Note: the PDK is modified. The flow below ran on IHP SG13G2 with a modified .lib file, in which the cells' delays, pin capacitances and power were randomly rescaled. The results are therefore not those of the original IHP SG13G2. The other PDK files (.lef, .gds, wire RC) are unchanged.

<file path="config.mk">
export PLATFORM = ihp-sg13g2
export DESIGN_NAME = cordic_handoff_buffer
export DESIGN_NICKNAME = d
export VERILOG_FILES = /design/src/rtl/cordic_handoff_buffer.sv
export SDC_FILE = /design/constraint.sdc
export NUM_CORES = 1
export LEC_CHECK = 0
export ABC_CLOCK_PERIOD_IN_PS = 2300
export BUFFER_PORTS_ARGS = -buffer_cell sg13g2_buf_2
export CAP_MARGIN = 20
export CORE_MARGIN = 20
export CORE_UTILIZATION = 50
export DETAILED_ROUTE_END_ITERATION = 6
export LIB_FILES = /design/modified/sg13g2_stdcell_typ_1p20V_25C.lib
export PLACE_DENSITY = 0.86
export SYNTH_ARGS = -nofsm -noshare
export SYNTH_HDL_FRONTEND = slang
export SYNTH_SLANG_ARGS = --single-unit
</file>
<file path="constraint.sdc">
create_clock -name clk -period 2.3 [get_ports clk]
set_input_delay 0.345 -clock clk [delete_from_list [all_inputs] [get_ports clk]]
set_output_delay 0.345 -clock clk [all_outputs]
set_load 0.01 [all_outputs]
</file>
<file path="src/rtl/cordic_handoff_buffer.sv">
// Handoff buffer between CORDIC passes: captures one selected operand when the
// iteration index reaches CAPTURE_ITER, queues it in a small FIFO and presents
// it as the Z reload operand (with X gain-compensated, Y zeroed) for the next pass.
module cordic_handoff_buffer #(
   parameter int                WIDTH        = 16,
   parameter int                IW           = 4,
   parameter int                CAPTURE_ITER = 10,
   parameter logic [WIDTH-1:0]  X_INIT       = 'h04D4,
   parameter int                DEPTH        = 2
) (
   input  logic                         clk,
   input  logic                         reset,
   input  logic [WIDTH-1:0]             Xout,
   input  logic [WIDTH-1:0]             Yout,
   input  logic [WIDTH-1:0]             Zout,
   input  logic [IW-1:0]                i,
   input  logic                         iter_valid,
   input  logic [1:0]                   sel,
   input  logic                         out_ready,
   input  logic                         clear_ovf,
   output logic [WIDTH-1:0]             X_H,
   output logic [WIDTH-1:0]             Y_H,
   output logic [WIDTH-1:0]             Z_H,
   output logic                         out_valid,
   output logic [$clog2(DEPTH+1)-1:0]   count,
   output logic                         overflow
);

   localparam int CW = $clog2(DEPTH + 1);
   localparam int PW = (DEPTH > 1) ? $clog2(DEPTH) : 1;
   localparam logic [CW-1:0]           FULL_CNT = CW'(DEPTH);
   localparam logic [IW-1:0]           CAP_IDX  = IW'(CAPTURE_ITER);
   localparam logic signed [WIDTH-1:0] MIN_V    = {1'b1, {(WIDTH-1){1'b0}}};
   localparam logic signed [WIDTH-1:0] MAX_V    = {1'b0, {(WIDTH-1){1'b1}}};

   // Two's complement negation; the most negative value has no positive
   // counterpart, so it clamps to the most positive value.
   function automatic logic signed [WIDTH-1:0] neg_sat(input logic signed [WIDTH-1:0] v);
      logic signed [WIDTH-1:0] r;
      if (v == MIN_V) begin
         r = MAX_V;
      end else begin
         r = -v;
      end
      return r;
   endfunction

   // Control state
   logic                    match_q;
   logic [PW-1:0]           wr_ptr_q, wr_ptr_d;
   logic [PW-1:0]           rd_ptr_q, rd_ptr_d;
   logic [CW-1:0]           count_q, count_d;
   logic                    ovf_q, ovf_d;
   logic                    vld_q;

   // Data state (storage is not reset; only its occupancy is)
   logic signed [WIDTH-1:0] mem_q [DEPTH];
   logic [WIDTH-1:0]        x_h_q, y_h_q, z_h_q;

   logic                    match, capture, pop, full, push, drop;
   logic signed [WIDTH-1:0] wdata;
   logic signed [WIDTH-1:0] head_d;

   // Capture edge detection, operand select, FIFO bookkeeping and next head
   always_comb begin
      match    = iter_valid && (i == CAP_IDX);
      capture  = match && !match_q;
      full     = (count_q == FULL_CNT);
      pop      = (count_q != '0) && out_ready;
      push     = capture && (!full || pop);
      drop     = capture && full && !pop;

      wdata = $signed(Yout);
      case (sel)
         2'd0: wdata = $signed(Yout);
         2'd1: wdata = $signed(Xout);
         2'd2: wdata = $signed(Zout);
         2'd3: wdata = neg_sat($signed(Yout));
         default: wdata = $signed(Yout);
      endcase

      wr_ptr_d = push ? wr_ptr_q + PW'(1) : wr_ptr_q;
      rd_ptr_d = pop  ? rd_ptr_q + PW'(1) : rd_ptr_q;

      count_d = count_q;
      if (push && !pop) begin
         count_d = count_q + CW'(1);
      end else if (pop && !push) begin
         count_d = count_q - CW'(1);
      end

      ovf_d = ovf_q;
      if (drop) begin
         ovf_d = 1'b1;
      end else if (clear_ovf) begin
         ovf_d = 1'b0;
      end

      // The new head may be the entry being written this very cycle.
      if (push && (rd_ptr_d == wr_ptr_q)) begin
         head_d = wdata;
      end else begin
         head_d = mem_q[rd_ptr_d];
      end
   end

   // Control registers: edge history, pointers, occupancy, sticky overflow
   always_ff @(posedge clk) begin
      if (reset) begin
         match_q  <= 1'b0;
         wr_ptr_q <= '0;
         rd_ptr_q <= '0;
         count_q  <= '0;
         ovf_q    <= 1'b0;
         vld_q    <= 1'b0;
      end else begin
         match_q  <= match;
         wr_ptr_q <= wr_ptr_d;
         rd_ptr_q <= rd_ptr_d;
         count_q  <= count_d;
         ovf_q    <= ovf_d;
         vld_q    <= (count_d != '0);
      end
   end

   // FIFO storage write at the tail
   always_ff @(posedge clk) begin
      if (push) begin
         mem_q[wr_ptr_q] <= wdata;
      end
   end

   // Registered reload operands, zero whenever no entry is presented
   always_ff @(posedge clk) begin
      if (reset) begin
         x_h_q <= '0;
         y_h_q <= '0;
         z_h_q <= '0;
      end else begin
         x_h_q <= (count_d != '0) ? X_INIT : '0;
         y_h_q <= '0;
         z_h_q <= (count_d != '0) ? head_d : '0;
      end
   end

   assign X_H       = x_h_q;
   assign Y_H       = y_h_q;
   assign Z_H       = z_h_q;
   assign out_valid = vld_q;
   assign count     = count_q;
   assign overflow  = ovf_q;

endmodule
</file>
<file path="ihp-sg13g2_excerpts/config.mk">
# From ihp-sg13g2/config.mk (excerpt)
# The design's config.mk overrides what is set with ?=.
export DONT_USE_CELLS += \
sg13g2_lgcp_1 \
sg13g2_sighold \
sg13g2_slgcp_1 \
sg13g2_dfrbp_2
export CORE_MARGIN ?= 17.5
export PLACE_DENSITY ?= 0.65
export MIN_ROUTING_LAYER    ?= Metal2
export MAX_ROUTING_LAYER    ?= Metal5
</file>
<file path="ihp-sg13g2_excerpts/tech.lef">
# From ihp-sg13g2/lef/sg13g2_tech.lef (excerpt)
LAYER Metal2
  TYPE ROUTING ;
  DIRECTION VERTICAL ;
  PITCH 0.48 ;
  WIDTH 0.20 ;
END Metal2
LAYER Metal3
  TYPE ROUTING ;
  DIRECTION HORIZONTAL ;
  PITCH 0.42 ;
  WIDTH 0.20 ;
END Metal3
LAYER Metal4
  TYPE ROUTING ;
  DIRECTION VERTICAL ;
  PITCH 0.48 ;
  WIDTH 0.20 ;
END Metal4
LAYER Metal5
  TYPE ROUTING ;
  DIRECTION HORIZONTAL ;
  PITCH 0.42 ;
  WIDTH 0.20 ;
END Metal5
# From ihp-sg13g2/lef/sg13g2_stdcell.lef (excerpt)
SITE CoreSite
  CLASS CORE ;
  SIZE 0.48 BY 3.78 ;
END CoreSite
</file>
<file path="ihp-sg13g2_excerpts/setRC.tcl">
# From ihp-sg13g2/setRC.tcl (excerpt)
# Resistance in kohm and capacitance in pF, per um of wire. Final timing uses extracted values instead.
set_layer_rc -layer Metal2 -resistance 2.53519E-03 -capacitance 1.69121E-04
set_layer_rc -layer Metal3 -resistance 1.54329E-03 -capacitance 1.82832E-04
set_layer_rc -layer Metal4 -resistance 6.31424E-04 -capacitance 1.66454E-04
set_layer_rc -layer Metal5 -resistance 6.84051E-04 -capacitance 8.57431E-05
set_wire_rc -signal -resistance 2.07259E-03 -capacitance 1.73072E-04
set_wire_rc -clock -resistance 2.48603E-03 -capacitance 1.44812E-04
</file>
<file path="ihp-sg13g2_excerpts/modified/cells.lib">
/* Modified .lib (not the original IHP SG13G2 values) */
/* An excerpt, not the whole library; the values are the modified ones that the flow read. Cells:
   for some kinds of gate, the type with the most instances after synthesis (run 1). Some cells of
   the worst setup path after synthesis (run 1) are included. Some of that path's arcs have their
   delay table, with only the index points near the path's slews and loads. Where several tables fit
   an arc's edges, the slowest sets its delay; tables that set no delay on this path are left out.
   The other tables are samples, cut to their first index points. Other cells, attributes and tables
   are omitted. */
/* /design/modified/sg13g2_stdcell_typ_1p20V_25C.lib (modified) */
library (sg13g2_stdcell_typ_1p20V_25C) {
  delay_model : table_lookup;
  capacitive_load_unit (1,pf);
  leakage_power_unit : "1pW";
  time_unit : "1ns";
  voltage_unit : "1V";
  nom_voltage : 1.2;
  power_lut_template (POWER_7x7ds1) {
    variable_1 : input_transition_time;
    variable_2 : total_output_net_capacitance;
  }
  lu_table_template (TIMING_DELAY_7x7ds1) {
    variable_1 : input_net_transition;
    variable_2 : total_output_net_capacitance;
  }
  power_lut_template (passive_POWER_7x1ds1) {
    variable_1 : input_transition_time;
  }
  cell (sg13g2_a22oi_1) {
    area : 10.8486;
    cell_leakage_power : 58.3233;
    pin (Y) {
      direction : "output";
      function : "!((A1*A2)+(B1*B2))";
      timing () {
        related_pin : "A1";
        timing_sense : negative_unate;
        timing_type : combinational;
        cell_rise (TIMING_DELAY_7x7ds1) {
          index_1 ("0.0186, 0.0966, 0.174");
          index_2 ("0.001, 0.0234, 0.039");
          values ( \
            "0.0319044, 0.109474, 0.162687", \
            "0.0483965, 0.129125, 0.182558", \
            "0.0582038, 0.145482, 0.199392" \
          );
        }
      }
    }
    pin (A1) {
      direction : "input";
      capacitance : 0.00282429;
      rise_capacitance : 0.00280332;
      fall_capacitance : 0.00284525;
    }
    pin (A2) {
      direction : "input";
      capacitance : 0.00281708;
      rise_capacitance : 0.00286382;
      fall_capacitance : 0.00277034;
    }
    pin (B1) {
      direction : "input";
      capacitance : 0.00276446;
      rise_capacitance : 0.0028893;
      fall_capacitance : 0.00263964;
    }
    pin (B2) {
      direction : "input";
      capacitance : 0.002744;
      rise_capacitance : 0.0028017;
      fall_capacitance : 0.00268632;
    }
  }
  cell (sg13g2_and2_1) {
    area : 9.072;
    cell_leakage_power : 101.831;
    pin (X) {
      direction : "output";
      function : "(A*B)";
      timing () {
        related_pin : "A";
        timing_sense : positive_unate;
        timing_type : combinational;
        cell_rise (TIMING_DELAY_7x7ds1) {
          index_1 ("0.0186, 0.0966");
          index_2 ("0.001, 0.0234");
          values ( \
            "0.053701, 0.109416", \
            "0.0797746, 0.136278" \
          );
        }
      }
    }
    pin (A) {
      direction : "input";
      capacitance : 0.00216118;
      rise_capacitance : 0.00216271;
      fall_capacitance : 0.00215963;
    }
    pin (B) {
      direction : "input";
      capacitance : 0.0021557;
      rise_capacitance : 0.00220107;
      fall_capacitance : 0.00211033;
    }
  }
  cell (sg13g2_buf_1) {
    area : 7.2576;
    cell_leakage_power : 67.2934;
    pin (X) {
      direction : "output";
      function : "A";
    }
    pin (A) {
      direction : "input";
      capacitance : 0.00217285;
      rise_capacitance : 0.00220102;
      fall_capacitance : 0.00214469;
    }
  }
  cell (sg13g2_buf_8) {
    area : 23.5872;
    pin (X) {
      direction : "output";
      function : "A";
      timing () {
        related_pin : "A";
        timing_sense : positive_unate;
        timing_type : combinational;
        cell_rise (TIMING_DELAY_7x7ds1) {
          index_1 ("0.174, 0.3294, 0.6408");
          index_2 ("0.001, 0.1872");
          values ( \
            "0.101717, 0.16706", \
            "0.132306, 0.201487", \
            "0.17448, 0.251879" \
          );
        }
      }
    }
    pin (A) {
      direction : "input";
      capacitance : 0.00822315;
      rise_capacitance : 0.0083605;
      fall_capacitance : 0.00808581;
    }
  }
  cell (sg13g2_dfrbpq_1) {
    area : 48.9888;
    cell_leakage_power : 367.572;
    pin (Q) {
      direction : "output";
      function : "IQ";
      timing () {
        related_pin : "CLK";
        timing_sense : non_unate;
        timing_type : rising_edge;
        cell_rise (TIMING_DELAY_7x7ds1) {
          index_1 ("0.0186, 0.0966, 0.174");
          index_2 ("0.001, 0.0234, 0.039");
          values ( \
            "0.140681, 0.1994, 0.238385", \
            "0.174495, 0.233732, 0.272821", \
            "0.197597, 0.256725, 0.295804" \
          );
        }
      }
    }
    pin (CLK) {
      direction : "input";
      capacitance : 0.00243732;
      rise_capacitance : 0.00261303;
      fall_capacitance : 0.00223232;
      internal_power () {
        rise_power (passive_POWER_7x1ds1) {
          index_1 ("0.0186, 0.0966");
          values ( \
            "0.0055234, 0.00533025" \
          );
        }
      }
    }
    pin (D) {
      direction : "input";
      capacitance : 0.00124927;
      rise_capacitance : 0.00124039;
      fall_capacitance : 0.00125815;
    }
    pin (RESET_B) {
      direction : "input";
      capacitance : 0.00447626;
      rise_capacitance : 0.004485;
      fall_capacitance : 0.00446897;
    }
    ff (IQ,IQN) {
      clear : "RESET_B'";
      clocked_on : "CLK";
      next_state : "D";
    }
  }
  cell (sg13g2_inv_1) {
    area : 5.4432;
    cell_leakage_power : 33.3917;
    pin (Y) {
      direction : "output";
      function : "!(A)";
      timing () {
        related_pin : "A";
        timing_sense : negative_unate;
        timing_type : combinational;
        cell_rise (TIMING_DELAY_7x7ds1) {
          index_1 ("0.0186, 0.0966, 0.174");
          index_2 ("0.001, 0.0234");
          values ( \
            "0.0187139, 0.0772562", \
            "0.0362484, 0.115915", \
            "0.045008, 0.146537" \
          );
        }
      }
    }
    pin (A) {
      direction : "input";
      capacitance : 0.00249468;
      rise_capacitance : 0.0025397;
      fall_capacitance : 0.00244967;
    }
  }
  cell (sg13g2_mux2_1) {
    area : 18.144;
    cell_leakage_power : 118.243;
    pin (X) {
      direction : "output";
      function : "(!S*A0)+(S*A1)";
      timing () {
        related_pin : "S";
        timing_sense : negative_unate;
        timing_type : combinational;
        when : "(A0 * !A1)";
        cell_fall (TIMING_DELAY_7x7ds1) {
          index_1 ("0.0186, 0.0966");
          index_2 ("0.001, 0.0234, 0.039");
          values ( \
            "0.101183, 0.149419, 0.175792", \
            "0.125554, 0.173738, 0.2002" \
          );
        }
      }
      internal_power () {
        related_pin : "S";
        rise_power (POWER_7x7ds1) {
          index_1 ("0.0186, 0.0966, 0.174");
          index_2 ("0.001, 0.0234");
          values ( \
            "0.0087137, 0.00907908", \
            "0.00862601, 0.00897286", \
            "0.00859606, 0.00887494" \
          );
        }
      }
    }
    pin (A0) {
      direction : "input";
      capacitance : 0.00239127;
      rise_capacitance : 0.00242779;
      fall_capacitance : 0.00235475;
    }
    pin (A1) {
      direction : "input";
      capacitance : 0.00248076;
      rise_capacitance : 0.00251713;
      fall_capacitance : 0.0024444;
    }
    pin (S) {
      direction : "input";
      capacitance : 0.00434327;
      rise_capacitance : 0.00438307;
      fall_capacitance : 0.00430347;
    }
  }
  cell (sg13g2_nand3_1) {
    area : 9.072;
    cell_leakage_power : 39.2332;
    pin (Y) {
      direction : "output";
      function : "!(A*B*C)";
      timing () {
        related_pin : "C";
        timing_sense : negative_unate;
        timing_type : combinational;
        cell_fall (TIMING_DELAY_7x7ds1) {
          index_1 ("0.0186, 0.0966");
          index_2 ("0.001, 0.0234, 0.039");
          values ( \
            "0.0320046, 0.107807, 0.159848", \
            "0.04642, 0.125307, 0.177627" \
          );
        }
      }
    }
    pin (A) {
      direction : "input";
      capacitance : 0.00264939;
      rise_capacitance : 0.00268248;
      fall_capacitance : 0.0026163;
    }
    pin (B) {
      direction : "input";
      capacitance : 0.00276873;
      rise_capacitance : 0.00286572;
      fall_capacitance : 0.00267174;
    }
    pin (C) {
      direction : "input";
      capacitance : 0.00274084;
      rise_capacitance : 0.00285223;
      fall_capacitance : 0.00262944;
    }
  }
  cell (sg13g2_nor2_1) {
    area : 7.2576;
    cell_leakage_power : 58.0465;
    pin (Y) {
      direction : "output";
      function : "!(A+B)";
      internal_power () {
        related_pin : "B";
        rise_power (POWER_7x7ds1) {
          index_1 ("0.0186, 0.0966, 0.174");
          index_2 ("0.001, 0.0234, 0.039");
          values ( \
            "0.00133116, 0.00158014, 0.00158163", \
            "0.00128145, 0.00142919, 0.00145036", \
            "0.00137328, 0.00141601, 0.00142736" \
          );
        }
      }
    }
    pin (A) {
      direction : "input";
      capacitance : 0.00258458;
      rise_capacitance : 0.00256035;
      fall_capacitance : 0.0026088;
    }
    pin (B) {
      direction : "input";
      capacitance : 0.0024812;
      rise_capacitance : 0.00254385;
      fall_capacitance : 0.00241854;
    }
  }
  cell (sg13g2_nor3_2) {
    area : 16.3296;
    pin (Y) {
      direction : "output";
      function : "!(A+B+C)";
      timing () {
        related_pin : "B";
        timing_sense : negative_unate;
        timing_type : combinational;
        cell_rise (TIMING_DELAY_7x7ds1) {
          index_1 ("0.0186, 0.0966, 0.174");
          index_2 ("0.001, 0.0468");
          values ( \
            "0.0627566, 0.261313", \
            "0.0865663, 0.289533", \
            "0.100691, 0.314935" \
          );
        }
      }
    }
    pin (A) {
      direction : "input";
      capacitance : 0.00489574;
      rise_capacitance : 0.00483982;
      fall_capacitance : 0.00495165;
    }
    pin (B) {
      direction : "input";
      capacitance : 0.00488903;
      rise_capacitance : 0.00488763;
      fall_capacitance : 0.00489042;
    }
    pin (C) {
      direction : "input";
      capacitance : 0.00473607;
      rise_capacitance : 0.00488168;
      fall_capacitance : 0.00459046;
    }
  }
  cell (sg13g2_o21ai_1) {
    area : 9.072;
    cell_leakage_power : 110.177;
    pin (Y) {
      direction : "output";
      function : "!((A1+A2)*B1)";
      timing () {
        related_pin : "A1";
        timing_sense : negative_unate;
        timing_type : combinational;
        cell_rise (TIMING_DELAY_7x7ds1) {
          index_1 ("0.0186, 0.0966, 0.174");
          index_2 ("0.001, 0.0234, 0.039");
          values ( \
            "0.0601573, 0.201264, 0.297886", \
            "0.0858135, 0.230429, 0.327305", \
            "0.102496, 0.255389, 0.352619" \
          );
        }
      }
    }
    pin (A1) {
      direction : "input";
      capacitance : 0.00374242;
      rise_capacitance : 0.00384524;
      fall_capacitance : 0.0036396;
    }
    pin (A2) {
      direction : "input";
      capacitance : 0.00370807;
      rise_capacitance : 0.00391557;
      fall_capacitance : 0.00350056;
    }
    pin (B1) {
      direction : "input";
      capacitance : 0.00356269;
      rise_capacitance : 0.00366258;
      fall_capacitance : 0.0034628;
    }
  }
  cell (sg13g2_or3_1) {
    area : 12.7008;
    cell_leakage_power : 52.4269;
    pin (X) {
      direction : "output";
      function : "(A+B+C)";
    }
    pin (A) {
      direction : "input";
      capacitance : 0.00215321;
      rise_capacitance : 0.00216199;
      fall_capacitance : 0.00214444;
    }
    pin (B) {
      direction : "input";
      capacitance : 0.00209793;
      rise_capacitance : 0.00212844;
      fall_capacitance : 0.00206743;
    }
    pin (C) {
      direction : "input";
      capacitance : 0.00199456;
      rise_capacitance : 0.00207449;
      fall_capacitance : 0.00191463;
    }
  }
  cell (sg13g2_or4_1) {
    area : 14.5152;
    pin (X) {
      direction : "output";
      function : "(A+B+C+D)";
      timing () {
        related_pin : "D";
        timing_sense : positive_unate;
        timing_type : combinational;
        cell_fall (TIMING_DELAY_7x7ds1) {
          index_1 ("0.0186, 0.0966");
          index_2 ("0.001, 0.0234");
          values ( \
            "0.0872445, 0.141012", \
            "0.103277, 0.157264" \
          );
        }
      }
    }
    pin (A) {
      direction : "input";
      capacitance : 0.00214792;
      rise_capacitance : 0.00215885;
      fall_capacitance : 0.00213698;
    }
    pin (B) {
      direction : "input";
      capacitance : 0.00207263;
      rise_capacitance : 0.00210177;
      fall_capacitance : 0.00204351;
    }
    pin (C) {
      direction : "input";
      capacitance : 0.00204544;
      rise_capacitance : 0.00208776;
      fall_capacitance : 0.00200314;
    }
    pin (D) {
      direction : "input";
      capacitance : 0.0019773;
      rise_capacitance : 0.00206385;
      fall_capacitance : 0.00189075;
    }
  }
  cell (sg13g2_tiehi) {
    area : 7.2576;
    cell_leakage_power : 28.4524;
    pin (L_HI) {
      direction : "output";
      function : "1";
    }
  }
  cell (sg13g2_xnor2_1) {
    area : 14.5152;
    cell_leakage_power : 79.8545;
    pin (Y) {
      direction : "output";
      function : "!(A^B)";
      timing () {
        related_pin : "A";
        timing_sense : non_unate;
        timing_type : combinational;
        cell_rise (TIMING_DELAY_7x7ds1) {
          index_1 ("0.0186, 0.0966, 0.174");
          index_2 ("0.001, 0.0234");
          values ( \
            "0.0380773, 0.13049", \
            "0.0573565, 0.153008", \
            "0.069333, 0.172457" \
          );
        }
      }
    }
    pin (A) {
      direction : "input";
      capacitance : 0.00528448;
      rise_capacitance : 0.00531568;
      fall_capacitance : 0.00525328;
    }
    pin (B) {
      direction : "input";
      capacitance : 0.00478301;
      rise_capacitance : 0.00480303;
      fall_capacitance : 0.00476299;
    }
  }
}
</file>
# results with the modified .lib
==> Word-level counts from Yosys, hierarchy flattened <==
Memories as Yosys holds them, arrays and structs flattened. A register that Yosys moved wholly into a read port is not among the register bits.
Cells that the tools add are included.
{ "classes": {"eq_ne": 6, "muxes": 10, "bitwise_logic": 1, "reduce_logical": 18, "addsub": 5} }
{ "op_table": {"columns": ["op", "count"], "rows": [
  ["case mux 16 bit (4 select lines)", 1],
  ["equality test 16 bit (second input constant)", 1],
  ["2-to-1 mux 16 bit", 1],
  ["negator 16 bit", 1],
  ["2-to-1 mux 11 bit", 1],
  ["logical AND 1 bit", 8],
  ["equality test 2 bit (second input constant)", 3],
  ["nonzero test 2 bit", 3],
  ["2-to-1 mux 1 bit", 5],
  ["equality test 4 bit (second input constant)", 1],
  ["logical NOT 1 bit", 4],
  ["2-to-1 mux 2 bit", 2],
  ["adder 1 bit (second input constant)", 2],
  ["adder 2 x 1 -> 2 bit (second input constant)", 1],
  ["equality test 2 x 1 -> 1 bit (second input constant)", 1],
  ["logical NOT 2 bit", 1],
  ["OR reduction 2 bit", 1],
  ["subtractor 2 x 1 -> 2 bit (second input constant)", 1],
  ["logical OR 1 bit", 1],
  ["NOT 1 bit", 1]
]} }
{ "word_totals": {"mem_bits_rw": 32, "n_memories": 1, "ff_bits": 23, "input_bits": 59, "elab_cells": 48, "output_inout_bits": 52} }
{ "mem_list": {"columns": ["name", "depth", "word_bits", "rd", "rd_ports_with_merged_regs", "wr", "line", "rtl"], "rows": [
  ["mem_q", 2, 16, 1, 1, 1, "57", "logic signed [WIDTH-1:0] mem_q [DEPTH];"]
]} }

==> Depth between registers and ports, before layout <==
Gate-level depths: netlist (run 1).
{ "logic_depth": {"ltp_word": 11, "mapped_depth": 9, "ltp_nobuf": 7} }

==> Worst setup path before layout (run 1) <==
Ideal clock, no wire load.
{ "synth_timing": {"kind": "input to register", "from": "in iter_valid", "to": "mem mem_q[0][9]", "path_stages": 5, "path_slack_ps": 1209, "arrival_time_ps": 984, "required_time_ps": 2193, "n_path_buf": 1, "setup_ps": 107, "path_cell_list": "nand3_1 or4_1 nor3_2 buf_8 mux2_1"} }
{ "synth_between": {"elab_chain_len": 5} }
{ "synth_lines": {"columns": ["item", "line", "rtl"], "rows": [
  ["start: declaration", "17", "input logic iter_valid,"],
  ["logical AND 1 bit", "66", "match = iter_valid && (i == CAP_IDX);"],
  ["logical AND 1 bit", "67", "capture = match && !match_q;"],
  ["logical AND 1 bit", "70", "push = capture && (!full || pop);"],
  ["2-to-1 mux 1 bit", "128", "if (push) begin"],
  ["2-to-1 mux 1 bit (implied by the code)", "129", "mem_q[wr_ptr_q] <= wdata;"],
  ["end: declaration", "57", null]
]} }
No other way between the ends.

==> Final worst setup path (run 1) <==
{ "layout_timing": {"from": "reg count_q[0] (netlist: count[0])", "to": "reg z_h_q[8] (netlist: Z_H[8]), read port of mem_q"} }
{ "layout_between": {"elab_chain_len": 11, "elab_cells_between_ends": 18, "cone_classes": "add/sub (2); eq/ne (1); mux (3); bitwise (1); reduce/logical (11)"} }
{ "layout_lines": {"columns": ["item", "line", "rtl"], "rows": [
  ["start: declaration", "52", "logic [CW-1:0] count_q, count_d;"],
  ["start signal: assignment", "120", "count_q <= count_d;"],
  ["equality test 2 bit or nonzero test 2 bit (tied branches)", "68, 69", null],
  ["logical NOT 1 bit or logical AND 1 bit (tied branches)", "70, 69", null],
  ["logical OR 1 bit", "70", null],
  ["logical AND 1 bit", "70", null],
  ["logical NOT 1 bit", "88", "end else if (pop && !push) begin"],
  ["logical AND 1 bit", "88", null],
  ["2-to-1 mux 2 bit", "88", null],
  ["2-to-1 mux 2 bit", "86", "if (push && !pop) begin"],
  ["nonzero test 2 bit", "142", "z_h_q <= (count_d != '0) ? head_d : '0;"],
  ["NOT 1 bit (no line)", null, null],
  ["OR reduction 2 bit (no line)", null, null],
  ["end: declaration", "58", "logic [WIDTH-1:0] x_h_q, y_h_q, z_h_q;"]
]} }
Parallel ways exist; a longest one is shown, timed or not.
A chain may end at the register's enable or synchronous reset.

==> Cells and area after synthesis (run 1), for the excerpt's cell types <==
{ "synth_cells_by_type": {"columns": ["lib_cell", "count", "area_um2"], "rows": [
  ["dfrbpq_1", 55, 2694.4],
  ["mux2_1", 54, 979.8],
  ["nor2_1", 46, 333.8],
  ["buf_1", 38, 275.8],
  ["o21ai_1", 33, 299.4],
  ["nand3_1", 15, 136.1],
  ["inv_1", 10, 54.4],
  ["a22oi_1", 9, 97.6],
  ["and2_1", 8, 72.6],
  ["nor3_2", 7, 114.3],
  ["or3_1", 6, 76.2],
  ["buf_8", 5, 117.9],
  ["or4_1", 4, 58.1],
  ["xnor2_1", 3, 43.5],
  ["tiehi", 1, 7.3],
  ["types not in the excerpt (20)", 85, 892.7],
  ["all cells", 379, 6253.9]
]} }

==> Slew, load and delay along the worst setup path after synthesis (run 1) <==
Ideal clock, no wire load.
{ "synth_path_start": {"kind": "input to register", "port_arrival_ns": 0.3450} }
{ "synth_arcs": {"columns": ["lib_cell", "pins", "edge_in_out", "input_transition_ns", "output_load_pF", "arc_delay_ns"], "rows": [
  ["nand3_1", "C to Y", "rise to fall", 0.0000, 0.0088, 0.0546],
  ["or4_1", "D to X", "fall to fall", 0.0528, 0.0144, 0.1265],
  ["nor3_2", "B to Y", "fall to rise", 0.0486, 0.0347, 0.2191],
  ["buf_8", "A to X", "rise to rise", 0.2427, 0.0438, 0.1306],
  ["mux2_1", "S to X", "rise to fall", 0.0383, 0.0013, 0.1079]
]} }
{ "synth_capture": {"arrival_time_ns": 0.9837, "required_time_ns": 2.1931, "path_slack_ns": 1.2094} }

# results with the modified .lib
==> results.md, run 1 <==
* Post-route insts no fill at 521
* Syn-to-layout area delta at 18.3%
* Antenna violations before repair at 0
* Post-synthesis register bit count at 55
* Seq/Total Area, Yosys at 43.1%
* 1st-iter DRT viols at 153
* CTS tree: built
* Synth warn at 1
* Rel. slew slack at 89.9%
* Period utilization at 55.7%
* Worst slew pin tran at 0.253 ns
* WL/cell at 23.7 µm
* Num CTS Buffers at 9
* Starting density of the core at 53.1%
* Critical path required time at 2.37 ns
* Clock latency on the worst-skew pair at 0.19 ns
* HPWL Detailed at 10500 µm
* Power per cell area at 168 nW/µm²
* CTS clock-pin slew for the worst setup and hold paths at 0.04 ns
* Reg2reg start: count[0]$_SDFF_PP0_
* TAP cells at 0
* Worst Clk Skew at 0.00391 ns
* Final hold viol count at 0
* Peak VDD IR at 1330 µV
* Vias in the first global route at 3091
* Hold_buf cts at 0
* Overall power at 0.00124 W
* Number of vias per cell at 5.62
* Total Routing Usage GR at 7.36%
* Die area at 23100 µm²
* Critical path endpoint category: flop
* Drt total wl at 12400 µm
* Hold_sp: mem_q[1][12]$_DFFE_PP_
* Commonest non-fill, non-tap cell in the layout: buf_2
* Max-fanout violation count at 0
* DR pass1 iterations at 4
* Pins Over Slew Limit at 0
* Final #Nets at 581
* Placed cell count at 511
* CTS root buf: buf_4
* Critical path class: flop to flop
* Die height at 152 µm
* Most frequent cells in the layout: 84 x buf_2, 55 x dfrbpq_1, 55 x tiehi
* Post-synth cell types at 35
* Vias at 2926
* Most area-consuming cells after synthesis: dfrbpq_1 43%, mux2_1 16%, nor2_1 5.3%, o21ai_1 4.8%, buf_1 4.4%
* Antenna cell count at 0
* Die X at 152 µm
* Achievable Freq at 781 MHz
* Fill count at 592
* PostCTS Resize Cnt at 0
* Site Rows at 28
* Finished Core Util at 62.8%
* Mean Syn Cell Area at 16.5 µm²
* Fraction of layout cells with a size suffix above 1 at 20.7%
* Max-Cap Viols at 0
* Routed Antenna Nets at 0
* Largest net degree at the start of global routing at 9
* Post-CTS setup buffer count at 0
* H-tree levels at 3
* Post-synth top area share at 43.1%
* Post-Syn Instances at 379
* Setup total negative slack at 0 ns
* I/O pin cnt at 111
* # DRC at 0
* Crit Path Max Fanout at 8
* Static Leak at 165 nW
* Port Buf Inserts at 83
* Finish-stage setup viols at 0
* Setup crit start: count[0]$_SDFF_PP0_
* Worst min path class: flop to flop
* Crit path DAT at 1.35 ns
* Core Area at 11800 µm²
* Mapped Area at 6250 µm²
* Minimum clock period at 1.28 ns
* Grt total ovfl at 0
* CP startpoint kind: flop
* CTS sink cnt at 55
* Synth area leader: dfrbpq_1
* Global-route wire length before repair at 19500 µm
* Gpl congestion at 0.593
* Status: finished clean
* RSZ-0062 raised after global routing: false
* Clock Path Buffers at 2
-- worst paths after layout --
check | end | slack (ns) | cells past startpoint
worst max-delay path | Z_H[8]$_SDFF_PP0_ | 1.02 | 7
worst min-delay path | mem_q[1][12]$_DFFE_PP_ | 0.26 | 1
worst max register to register | Z_H[8]$_SDFF_PP0_ | 1.02 | 7
worst min register to register | mem_q[1][12]$_DFFE_PP_ | 0.26 | 1
-- stage by stage --
stage          cell area [µm²]  setup slack [ns]  hold slack [ns]
3_5_place_dp              7260             0.882            0.250
2_1_floorplan             6830              1.21            0.245
6_report                  7400              1.02            0.262
5_1_grt                   7400             0.894            0.252
4_1_cts                   7400              1.02            0.261
3_3_place_gp              7260             0.935            0.249
-- where the power goes --
group / switching (W) / internal (W)
clock network: 0.000166 / 0.0000960
registers: 0.0000279 / 0.000704
logic: 0.000131 / 0.000116
-- metal layers --
layer	share of wire [%]	routed length, µm	global-route usage (%)	vias to the layer above
Metal3	49	6030	12.5	52
Metal2	49	6110	17.4	1317
Metal5	0	0	0	-
Metal1	-	-	-	1557
Metal4	1.8	223	0	0
-- synthesized netlist by cell type --
master and count:
nand4_1 3, nand3_1 15, o21ai_1 33, buf_2 5, mux2_1 54, inv_2 1, nor3_1 15, and3_1 1
a22oi_1 9, xnor2_1 3, a21o_1 3, nor3_2 7, nor2_2 1, or4_1 4, or3_1 6, nor4_1 4
inv_1 10, nand2b_1 10, or2_1 2, a21oi_1 9, nand2_1 11, buf_1 38, and2_1 8, nand3b_1 2
buf_4 2, tiehi 1, and4_1 1, nand2_2 1, a221oi_1 5, tielo 1, nor4_2 5, dfrbpq_1 55
nor2_1 46, buf_8 5, nor2b_1 3
-- final cells by class --
type	count	area, µm²	share of cell area (%)
inverters	11	61.7	0.834
repair buffers	102	891	12.0
tie cells	82	595	8.05
multi-input cells	261	3020	40.8
flip-flops and latches	55	2690	36.4
clock buffers	10	140	1.89
-- state kept, by name, indices dropped and copies added, names as in the netlist --
name      count
X_H           1
Z_H          16
count         2
match_q       1
mem_q        32
overflow      1
rd_ptr_q      1
wr_ptr_q      1
-- cells by family (layout without fill, tap and decap cells) --
group                     after synthesis  count (layout)  synth area share [%]
AOI/OAI and AO/OA                      59              59                  9.42
xor gates and xnor gates                3               3                 0.696
buffers and inverters                  61             123                  8.47
DFF                                    55              55                  43.1
muxes                                  54              54                  15.7
other                                   2              82                 0.232
and+or+nand+nor                       145             145                  22.4
-- critical path, cell delays in order, from the launching register on --
cell	delay, ns
dfrbpq_1	0.21
o21ai_1	0.11
xnor2_1	0.21
xnor2_1	0.11
and2_1	0.18
buf_1	0.17
nor2_1	0.08
nor3_2	0.08
Note: power is estimated with default switching activity, not from simulation.
==> run 2, diff against run 1 <==
Settings changed: ABC_CLOCK_PERIOD_IN_PS 2300 to 1100, CORE_UTILIZATION 50 to 48, PLACE_DENSITY 0.86 to 0.87.
Clock period 2.3 ns to 1.1 ns, I/O delays scaled along.
# results with the modified .lib
==> run 2 against run 1 <==
Via count is 3.9% higher. Register-to-register slack worse by 0.93 ns. Routed wire length is 8.3% higher. Power is 110% higher. Count of clock-buffer cells in the layout stayed put. Global-route usage is 0.36 points higher. Design area is 2.3% higher. Core utilization is 2.1 points lower. Die area is 3.1% higher. Non-clock buffer count is 17 higher.
==> results.md, run 2 (same netlist as run 1, synthesis figures left out) <==
* Status: finished clean
* Crit Reg-Reg Endpoint: Z_H[11]$_SDFF_PP0_
* CTS sink cnt at 55
* Period utilization at 92.0%
* CP delay by family, top: buffers and inverters
* Register name with the most flops: mem_q
* Finished Core Util at 60.7%
* DR pass1 iterations at 5
* Hold_sp: reset
* Syn-to-layout area delta at 21.0%
* Final #Nets at 598
* Crit path DAT at 1.10 ns
* Reg2reg start: count[1]$_SDFF_PP0_
* CP startpoint kind: flop
* WL/cell at 24.9 µm
* Worst slew pin tran at 0.257 ns
* Setup total negative slack at 0 ns
* Grt total ovfl at 0
* Largest net degree at the start of global routing at 9
* Slowest-stage cell, CP: dfrbpq_1
* Die height at 154 µm
* # DRC at 0
* Worst min path class: input port to flop
* CP max stage delay at 0.19 ns
* Core Area at 12500 µm²
* Worst reg2reg path depth at 7
* Fraction of layout cells with a size suffix above 1 at 21.9%
* Peak VDD IR at 3250 µV
* Number of vias per cell at 5.65
* Starting density of the core at 50.2%
* CTS root buf: buf_4
* Routed Antenna Nets at 0
* Vias at 3040
* Pins Over Slew Limit at 0
* CP bufs+invs at 2
* Die area at 23800 µm²
* Hold path depth at 2
* Worst R2R Setup Slack at 0.09 ns
* Minimum clock period at 1.01 ns
* Clock latency on the worst-skew pair at 0.20 ns
* Antenna cell count at 0
* CTS tree: built
* Gpl congestion at 0.611
* I/O pin cnt at 111
* Vias in the first global route at 3238
* Most frequent cells in the layout: 92 x buf_2, 55 x dfrbpq_1, 55 x tiehi
* Overall power at 0.00263 W
* Hold_buf cts at 0
* Port Buf Inserts at 83
* Critical path endpoint category: flop
* Achievable Freq at 988 MHz
* Worst Clk Skew at 0.00455 ns
* CTS clock-pin slew for the worst setup and hold paths at 0.04 ns
* Die X at 154 µm
* TAP cells at 0
* Rel. slew slack at 89.7%
* Global-route wire length before repair at 20700 µm
* Max reg flops at 32
* Critical path required time at 1.19 ns
* Critical path class: flop to flop
* Site Rows at 29
* Max-fanout violation count at 0
* Total Routing Usage GR at 7.72%
* CP Cell Sequence: o21ai_1, xnor2_1, buf_2, buf_2, mux2_1, o21ai_1, nor2_1
* Static Leak at 181 nW
* Num CTS Buffers at 9
* Critical path depth at 7
* Max-Cap Viols at 0
* Clock Path Buffers at 2
* Power per cell area at 348 nW/µm²
* Fill count at 657
* Crit Path Max Fanout at 8
* Finish-stage setup viols at 0
* Antenna violations before repair at 0
* H-tree levels at 3
* Commonest non-fill, non-tap cell in the layout: buf_2
* RSZ-0062 raised after global routing: false
* HPWL Detailed at 11200 µm
* 1st-iter DRT viols at 155
* Final hold viol count at 0
* Hold path endpoint: wr_ptr_q$_SDFFE_PP0P_
* Drt total wl at 13400 µm
* WHS at 0.114 ns
[run 2: cell types whose count changed in the layout (fill, tap and decap cells not counted)]
cell / change
buf_1: +7
buf_2: +8
buf_8: +2
[run 2: repair_timing]
action,CTS,global route
setup buffers,0,0
endpoints found under the hold margin,0,0
setup endpoints to repair,0,8
gates resized for setup,0,1
[run 2: final cells by class]
class                   instances  area, µm²  share of cell area [%]
repair buffers                119       1060                    14.0
tie cells                      82        595                    7.86
flip-flops and latches         55       2690                    35.6
inverters                      11       61.7                   0.815
multi-input cells             261       3020                    39.8
clock buffers                  10        140                    1.85
[run 2: where the power goes]
group          total (W)  switching (W)  internal, W
Sequential       0.00153      0.0000579      0.00147
Combinational   0.000534       0.000286     0.000248
Clock           0.000569       0.000368     0.000201
Total            0.00263       0.000712      0.00192
[run 2: stage by stage]
stage	setup WS, ns	cells	cell area, µm²
final	0.0882	538	7570
after global routing	0.00906	538	7570
after CTS	0.0394	538	7570
after detailed placement	0.00578	528	7430
after global placement	0.0462	528	7430
after floorplan	0.143	459	6830
[run 2: worst max-delay path by stage]
stage / slack [ns] / from / to
detailed placement: 0.006 / Yout[9] / Z_H[5]$_SDFF_PP0_
global placement: 0.05 / Yout[9] / Z_H[5]$_SDFF_PP0_
global route: 0.009 / count[1]$_SDFF_PP0_ / Z_H[12]$_SDFF_PP0_
floorplan: 0.14 / count[0]$_SDFF_PP0_ / Z_H[15]$_SDFF_PP0_
finish: 0.09 / count[1]$_SDFF_PP0_ / Z_H[11]$_SDFF_PP0_
CTS: 0.04 / count[1]$_SDFF_PP0_ / Z_H[12]$_SDFF_PP0_
[run 2: worst reg2reg max path: stages, from the launching register on]
cell and delay (ns):
dfrbpq_1 0.19, o21ai_1 0.10, xnor2_1 0.09, buf_2 0.12
buf_2 0.14, mux2_1 0.14, o21ai_1 0.09, nor2_1 0.05
[run 2: per-layer routing]
| layer | vias to the layer above | GRT usage [%] | wire (µm) | share of wire (%) |
|---|---|---|---|---|
| Metal2 | 1382 | 19.6 | 7140 | 53 |
| Metal3 | 67 | 12.2 | 5940 | 44 |
| Metal4 | 2 | 0 | 292 | 2.2 |
| Metal5 | - | 0 | 13 | 0.097 |
| Metal1 | 1589 | - | - | - |
==> run 3, diff against run 2 <==
Settings changed: CORE_MARGIN 20 to unset.
# results with the modified .lib
==> run 3 against run 2 <==
Via count grew 0.13%. Final cell count grew 1.7%. Die area shrank 6.4%. Combinational power shrank 2%. Clock skew is essentially flat. Routed wire length shrank 0.93%. Flip-flop and latch count is the same. Worst hold slack lost 0.011 ns. Worst setup slack lost 0.0062 ns. Clock power shrank 2%. Fmax shrank 0.61%. Critical path depth is the same. Critical endpoint is now Z_H[7]$_SDFF_PP0_. Highest routed layer is now Metal4.
==> results.md, run 3 (same netlist as run 1, synthesis figures left out) <==
* Metal4 usage at 0%
* CTS root buf: buf_4
* Max-Cap Viols at 0
* Hold path endpoint: match_q$_SDFF_PP0_
* 1st-iter DRT viols at 183
* TAP cells at 0
* Gpl congestion at 0.601
* Clock Path Buffers at 2
* Final #Nets at 607
* Power per cell area at 341 nW/µm²
* Worst R2R Setup Slack at 0.08 ns
* Hold_sp: i[0]
* Final hold viol count at 0
* Critical path class: flop to flop
* Syn-to-layout area delta at 22.5%
* Hold path depth at 2
* Minimum clock period at 1.02 ns
* Total Routing Usage GR at 8.22%
* Routed Antenna Nets at 0
* GR peak layer: Metal2
* CTS clock-pin slew for the worst setup and hold paths at 0.04 ns
* Grt total ovfl at 0
* Reg area at 2700 µm²
* Num CTS Buffers at 9
* Max reg flops at 32
* Worst slew pin tran at 0.251 ns
* Worst reg2reg path depth at 7
* CTS tree: built
* Metal3 global-route usage at 12.7%
* Design area at 7660 µm²
* Achievable Freq at 982 MHz
* Critical path endpoint category: flop
* Commonest non-fill, non-tap cell in the layout: buf_2
* Critical path required time at 1.18 ns
* Finish-stage setup viols at 0
* Reg2reg start: count[1]$_SDFF_PP0_
* Drt total wl at 13300 µm
* Vias at 3044
* Grt Metal2 use at 21.1%
* Global-route wire length before repair at 20700 µm
* Starting density of the core at 50.2%
* I/O pin cnt at 111
* Finished Core Util at 61.4%
* Largest net degree at the start of global routing at 9
* Most frequent cells in the layout: 88 x buf_2, 55 x tiehi, 54 x dfrbpq_1, 54 x mux2_1, 46 x nor2_1
* Port Buf Inserts at 83
* CP startpoint kind: flop
* Register name with the most flops: mem_q
* Peak VDD IR at 4390 µV
* Pre-CTS setup slack at 0.00289 ns
* Fraction of layout cells with a size suffix above 1 at 21.8%
* Antenna cell count at 0
* Max-fanout violation count at 0
* Fill count at 655
* Site Rows at 29
* Final WS setup at 0.0820 ns
* DR pass1 iterations at 4
* Die area at 22200 µm²
* Multi-input gate area at 3020 µm²
* Clock latency on the worst-skew pair at 0.19 ns
* Crit Reg-Reg Endpoint: Z_H[7]$_SDFF_PP0_
* Die X at 149 µm
* Antenna violations before repair at 0
* Crit Path Max Fanout at 8
* # DRC at 0
* Core Area at 12500 µm²
* Die height at 149 µm
* Period utilization at 92.5%
* Rel. slew slack at 90.0%
* Status: finished clean
* Pins Over Slew Limit at 0
* Number of vias per cell at 5.56
* H-tree levels at 3
* Setup total negative slack at 0 ns
* Worst min path class: input port to flop
* CTS sink cnt at 55
* HPWL Detailed at 11000 µm
* Static Leak at 178 nW
* Worst Clk Skew at 0.00434 ns
* WL/cell at 24.3 µm
* Crit path DAT at 1.09 ns
* Area after DPL at 7420 µm²
* Vias in the first global route at 3179
-- run 3: area by class of cell --
| type | count | area share, % |
|---|---|---|
| multi-input combinational | 261 | 39.4 |
| sequential | 55 | 35.2 |
| timing repair buffer | 128 | 15.0 |
| tie | 82 | 7.77 |
| clock buffer | 10 | 1.82 |
| inverter | 11 | 0.805 |
-- run 3: report_power, final --
part / switching, W / internal, W
registers: 0.0000590 / 0.00147
logic: 0.000276 / 0.000249
clock network: 0.000360 / 0.000201
total: 0.000695 / 0.00192
-- run 3: per-stage QoR --
step           power (W)  hold WS (ns)  std cells
4_1_cts          0.00262        0.0944        539
6_report         0.00262         0.103        547
5_1_grt          0.00279        0.0829        547
3_3_place_gp     0.00202         0.248        529
2_1_floorplan    0.00189         0.216        459
3_5_place_dp     0.00205         0.255        529
-- run 3: routing by layer --
metal / vias up / wire length, µm
Metal4: 0 / 415
Metal2: 1349 / 7000
Metal5: - / 0
Metal3: 88 / 5860
Metal1: 1607 / -
-- run 3: critical path, cell delays in order (launching register included) --
cell	delay, ns
dfrbpq_2	0.18
o21ai_1	0.12
xnor2_1	0.14
xnor2_1	0.10
and2_2	0.15
buf_8	0.09
o21ai_1	0.06
nor2_1	0.06
-- run 3: timing repair --
item / 4_1_cts / 5_1_grt
setup buffers: 0 / 8
setup endpoints to repair: 3 / 24
cloned: 0 / 0
resized for setup: 1 / 5
hold buffers: 0 / 0
pin swaps: 0 / 3
-- run 3: worst max path at each step --
stage	from	end	slack (ns)	cells past startpoint
2_1_floorplan	count[0]$_SDFF_PP0_	Z_H[15]$_SDFF_PP0_	0.14	7
3_3_place_gp	Yout[9]	Z_H[5]$_SDFF_PP0_	0.04	8
3_5_place_dp	Yout[1]	Z_H[5]$_SDFF_PP0_	0.003	8
4_1_cts	count[1]$_SDFF_PP0_	Z_H[1]$_SDFF_PP0_	0.009	7
5_1_grt	count[0]$_SDFF_PP0_	Z_H[5]$_SDFF_PP0_	-0.006	8
6_report	count[1]$_SDFF_PP0_	Z_H[7]$_SDFF_PP0_	0.08	7
